--- src/rtl/dma_axi64_rd_resp.sv ---
// AXI 64-bit read responder: queues AR commands and returns bursts of
// address-derived pattern data ({~addr, addr}) with optional SLVERR.
module dma_axi64_rd_resp #(
  parameter int          ID_BITS    = 4,
  parameter int          LEN_BITS   = 4,
  parameter int          SIZE_BITS  = 2,
  parameter int          CMD_DEPTH  = 4,
  parameter int          RD_LATENCY = 2,
  parameter logic [31:0] ERR_BASE   = 32'hFFFF0000
) (
  input  logic                 clk,
  input  logic                 reset,
  input  logic [ID_BITS-1:0]   ARID,
  input  logic [31:0]          ARADDR,
  input  logic [LEN_BITS-1:0]  ARLEN,
  input  logic [SIZE_BITS-1:0] ARSIZE,
  input  logic                 ARVALID,
  output logic                 ARREADY,
  output logic [ID_BITS-1:0]   RID,
  output logic [63:0]          RDATA,
  output logic [1:0]           RRESP,
  output logic                 RLAST,
  output logic                 RVALID,
  input  logic                 RREADY,
  output logic                 busy
);

  localparam int PW = $clog2(CMD_DEPTH);
  localparam int WW = $clog2(RD_LATENCY + 2) + 1;
  localparam logic [PW:0]   FULL_C = CMD_DEPTH[PW:0];
  localparam logic [PW:0]   CNT1_C = {{PW{1'b0}}, 1'b1};
  localparam logic [WW-1:0] LAT_C  = RD_LATENCY[WW-1:0];
  localparam logic [WW-1:0] W1_C   = {{(WW-1){1'b0}}, 1'b1};
  localparam logic [LEN_BITS-1:0] B1_C = {{(LEN_BITS-1){1'b0}}, 1'b1};

  typedef enum logic [1:0] {
    S_IDLE,
    S_WAIT,
    S_BURST
  } state_e;

  logic [ID_BITS-1:0]   id_mem   [CMD_DEPTH];
  logic [31:0]          addr_mem [CMD_DEPTH];
  logic [LEN_BITS-1:0]  len_mem  [CMD_DEPTH];
  logic [SIZE_BITS-1:0] size_mem [CMD_DEPTH];

  logic [PW-1:0]        wr_ptr_q, rd_ptr_q;
  logic [PW:0]          count_q, count_d;
  state_e               state_q, state_d;
  logic [WW-1:0]        wait_q, wait_d;
  logic [LEN_BITS-1:0]  beat_q, beat_d;
  logic [LEN_BITS-1:0]  len_q, len_d;
  logic [SIZE_BITS-1:0] size_q, size_d;
  logic [31:0]          addr_q, addr_d;
  logic [ID_BITS-1:0]   id_q, id_d;
  logic                 err_q, err_d;

  logic        full, push, hs, last, pop;
  logic [31:0] bsz, next_addr;

  assign full    = (count_q == FULL_C);
  assign ARREADY = !reset && !full;
  assign push    = ARVALID && ARREADY;
  assign hs      = RVALID && RREADY;
  assign last    = (beat_q == len_q);
  assign pop     = hs && last;

  assign bsz       = 32'd1 << size_q;
  assign next_addr = (addr_q & ~(bsz - 32'd1)) + bsz;

  always_comb begin
    count_d = count_q;
    if (push && !pop)
      count_d = count_q + CNT1_C;
    else if (pop && !push)
      count_d = count_q - CNT1_C;
  end

  always_comb begin
    state_d = state_q;
    wait_d  = wait_q;
    beat_d  = beat_q;
    len_d   = len_q;
    size_d  = size_q;
    addr_d  = addr_q;
    id_d    = id_q;
    err_d   = err_q;
    unique case (state_q)
      S_IDLE: begin
        if (count_q != '0) begin
          state_d = S_WAIT;
          wait_d  = LAT_C;
        end
      end
      S_WAIT: begin
        if (wait_q == '0) begin
          // head entry stays in the FIFO until its last beat is taken
          state_d = S_BURST;
          id_d    = id_mem[rd_ptr_q];
          addr_d  = addr_mem[rd_ptr_q];
          len_d   = len_mem[rd_ptr_q];
          size_d  = size_mem[rd_ptr_q];
          err_d   = (addr_mem[rd_ptr_q] >= ERR_BASE);
          beat_d  = '0;
        end else begin
          wait_d = wait_q - W1_C;
        end
      end
      S_BURST: begin
        if (hs) begin
          if (last) begin
            state_d = (count_d != '0) ? S_WAIT : S_IDLE;
            wait_d  = LAT_C;
          end else begin
            beat_d = beat_q + B1_C;
            addr_d = next_addr;
          end
        end
      end
      default: state_d = S_IDLE;
    endcase
  end

  always_ff @(posedge clk) begin
    if (reset) begin
      state_q  <= S_IDLE;
      wait_q   <= '0;
      beat_q   <= '0;
      len_q    <= '0;
      size_q   <= '0;
      addr_q   <= '0;
      id_q     <= '0;
      err_q    <= 1'b0;
      wr_ptr_q <= '0;
      rd_ptr_q <= '0;
      count_q  <= '0;
    end else begin
      state_q <= state_d;
      wait_q  <= wait_d;
      beat_q  <= beat_d;
      len_q   <= len_d;
      size_q  <= size_d;
      addr_q  <= addr_d;
      id_q    <= id_d;
      err_q   <= err_d;
      count_q <= count_d;
      if (push)
        wr_ptr_q <= wr_ptr_q + 1'b1;
      if (pop)
        rd_ptr_q <= rd_ptr_q + 1'b1;
    end
  end

  always_ff @(posedge clk) begin
    if (push) begin
      id_mem[wr_ptr_q]   <= ARID;
      addr_mem[wr_ptr_q] <= ARADDR;
      len_mem[wr_ptr_q]  <= ARLEN;
      size_mem[wr_ptr_q] <= ARSIZE;
    end
  end

  assign RVALID = (state_q == S_BURST);
  assign RID    = RVALID ? id_q : '0;
  assign RDATA  = RVALID ? {~addr_q, addr_q} : 64'd0;
  assign RRESP  = (RVALID && err_q) ? 2'b10 : 2'b00;
  assign RLAST  = RVALID && last;
  assign busy   = (count_q != '0) || (state_q != S_IDLE);

endmodule

--- config.mk ---
export PLATFORM = asap7
export DESIGN_NAME = dma_axi64_rd_resp
export DESIGN_NICKNAME = d
export VERILOG_FILES = /design/src/rtl/dma_axi64_rd_resp.sv
export SDC_FILE = /design/constraint.sdc
export NUM_CORES = 1
export LEC_CHECK = 0
export ABC_AREA = 1
export BUFFER_PORTS_ARGS = -buffer_cell BUFx2_ASAP7_75t_R
export CORE_UTILIZATION = 47
export CORNER = TC
export DETAILED_ROUTE_END_ITERATION = 8
export PLACE_DENSITY = 0.75
export SYNTH_ARGS = -nofsm -noshare
export SYNTH_HDL_FRONTEND = slang
export SYNTH_SLANG_ARGS = --single-unit
--- constraint.sdc ---
# times in ps, capacitances in fF
create_clock -name clk -period 344 [get_ports clk]
set_input_delay 68.8 -clock clk [delete_from_list [all_inputs] [get_ports clk]]
set_output_delay 68.8 -clock clk [all_outputs]
set_load 10 [all_outputs]
==> metrics <==
result of the run finished with violations; violated checks setup timing; Setup TNS Final -927.5 ps; cell type with the largest total area after synthesis DFFHQNx1_ASAP7_75t_R; worst endpoint required time 275 ps; fraction of layout instances using a drive strength above 1 29.95%; Arrival @ worst endpoint 296 ps; DP HPWL 2547 um; M2 routed wirelength after detailed routing 1581 um; maximum number of pins on one net before global-route repair 70; distinct cell type count after synthesis 38; Starting Density 47.40%; longest individual stage delay on the worst path 71 ps; Row Count 70; vias after detailed routing 13060; Leakage 231.6 nW; worst slew pin tran 168.1 ps; gpl congestion 0.5810; Sink Count 229; worst clock skew 8.595 ps; dominant register cell in the synthesized netlist DFFHQNx1_ASAP7_75t_R; Congestion Overflow GR 0; maximum level of the CTS H-tree 1; placed insts 1573; antenna-violating nets left 0; amount of wire on M4 after detailed routing 426 um; power density cells 17440 nW/um^2; post-placement cell area 178.7 sq um; part of the total power dissipated in the clock network 17.0%; Fin. Hold Viols 0; share of power burned in combinational logic 45.7%; Overall Global Routing Usage 11.15%; Flop pwr share 37.3%; Sw Ratio 36.03%; vias in the first global route 11740; library cell contributing the largest single delay on the critical path DFFHQNx2_ASAP7_75t_R; Die Ht 21.01 um; antenna cell count 0; Setup crit start kind flip-flop; total net switching power 1.359 mW; Routed WL per cell 2.482 um; Final Setup Violations 81; Bufs on Longest Clock Path 3; internal power consumption 2.413 mW; CP endpoint kind primary output; number of buffers created by CTS 27; highest ir drop seen on vdd 0.005189 V; clock tree from TritonCTS built; placement-stage worst setup slack 9.976 ps; number of DRC markers in iteration 0 308; Achievable Freq 2744 MHz; RSZ-0062 raised after global routing true; clock root buffer BUFx4_ASAP7_75t_R; PortBufs 118; horizontal die dimension 21.01 um; maximum net fanout on the critical path 15; count of TritonRoute iterations in the first routing pass 4; non-filler instance count after layout 1746; most repeated cell in the gate-level netlist after synthesis AO21x1_ASAP7_75t_R; routed length on M3 2149 um; mean cell area of the mapped netlist 0.1230 sq um; wire length of the first global-routing pass 6343 um; synthesized flop and latch total 229; Max-Cap Viols 0; type of the worst setup path flip-flop to primary output; final cell area excluding filler cells 216.2 sq um; fraction of the cycle the final worst path needs 105.9%; max-slew violation count 0; min setup slack post-route -20.43 ps; final core occ 60.36%; type of the tightest min-delay check input pin to flip-flop; nets 1633; top cells by instance count after synthesis AO21x1_ASAP7_75t_R, DFFHQNx1_ASAP7_75t_R, NOR2x1_ASAP7_75t_R; Netlist Area Pre-Place 169.8 sq um; Boundary Pins 120; synthesized net count 1426; multi-input combinational cell area 97.48 sq um; list of cells traversed by the critical path INVx5, BUFx6f, AND3x1, BUFx4f; clock input transition at the sequential cells of the worst setup and hold paths 17 ps; Post-Syn Instances 1380; cells taking the most area after synthesis DFFHQNx1_ASAP7_75t_R, AO21x1_ASAP7_75t_R, NOR2x1_ASAP7_75t_R, AND3x1_ASAP7_75t_R, AOI21x1_ASAP7_75t_R; core area 358.2 sq um; synth warn 1; fraction of synthesis flops using an asynchronous set or reset pin 0%; Synth top area share 39.33%; DRC Markers 0; ratio of routed vias to standard cells 7.480; relative slew slack 47.48%; worst hold slack across all endpoints 10.70 ps; Skew-Pair Late Insertion Delay 100 ps; crit path time final 364.4 ps; fillcell total 1628; Reg area 66.82 sq um; routed wire length 4333 um; post-layout power 3.772 mW; die footprint 441.3 sq um; share of synthesized area occupied by flip-flops and latches 39.33%; synthesis-to-layout area growth 27.36%
-- registers in the layout, indices dropped and copies added, names as in the netlist, named ones only --
register  cells
wait_q        3
beat_q        4
err_q         1
len_q         4
size_q        2
id_q          4
addr_q       32
id_mem       16
size_mem      8
addr_mem    128
wr_ptr_q      2
state_q       2
count_q       3
rd_ptr_q      2
len_mem      16
-- worst paths after layout --
path / depth (start not counted) / slack [ps] / to / from
hold reg to reg: 2 / 62 / wait_q[2]$_SDFFE_PP0P_ / wait_q[2]$_SDFFE_PP0P_
hold / removal: 3 / 11 / id_mem[0][3]$_DFFE_PP_ / ARID[3]
setup reg to reg: 8 / -6 / addr_mem[3][20]$_DFFE_PP_ / count_q[0]$_SDFF_PP0_
setup / recovery: 4 / -20 / RDATA[12] / state_q[1]$_SDFFE_PP0P_
-- worst max-delay path, delay by kind of cell (launching register included) --
kind,cells,cell delay [ps]
buf+inv,3,85
flops,1,71
simple gates,1,34
-- cell families (layout without fill, tap and decap cells) --
logic type	Yosys count	in the layout	share of synthesized area, %
other cells	1	1	0.02576
simple gates	442	442	23.87
flops	229	229	39.33
xor+xnor	7	7	0.6612
compound gates	511	511	29.09
buf+inv	190	416	7.016
-- area by class of cell --
type,instances,area share (%)
Multi-Input combinational cell,960,45.08
Tap cell,140,1.888
Clock inverter,1,0.03371
Tie cell,1,0.02023
Inverter,89,1.908
Clock buffer,47,3.142
Sequential cell,229,30.90
Timing Repair Buffer,279,17.03
-- what timing repair did --
action	in CTS	in global routing
endpoints found under the setup margin	73	106
hold endpoints to repair	168	0
hold buffers	42	0
resized for setup	342	50
setup buffers	52	18
cloned	9	4
pin swaps	47	20
-- cells in the final DEF, fill, tap and decap left out, drive strengths merged --
master,n
AND4,7
NOR2,221
AOI22,4
AO22,3
AOI221,1
AND5,1
AOI21,61
NOR3,6
OR2,3
OR3,12
AOI211,11
INV,90
AND2,27
OA211,3
NAND3,8
OAI22,1
XOR2,2
OA21,28
TIELO,1
NAND2,56
XNOR2,5
OR5,1
OA22,1
OR4,6
BUF,326
DFFHQN,229
AND3,94
OAI21,25
AO21,372
OA31,1
-- metal layers --
metal	share of wire (%)	up-vias	GRT usage (%)
M1	-	5067	-
M2	36	7027	25.59
M3	50	811	23.50
M4	9.8	149	2.584
M5	3.7	4	2.339
M6	0.023	2	0
M7	0.28	-	0
-- power groups by stage --
stage	combinational [mW]	sequential, mW	clock, mW
after floorplan	1.10	1.40	0
after global placement	1.26	1.41	0
after detailed placement	1.27	1.42	0
after CTS	1.61	1.40	0.643
after global routing	1.77	1.42	0.670
final	1.72	1.41	0.643
Note: power is estimated with default switching activity, not from simulation.
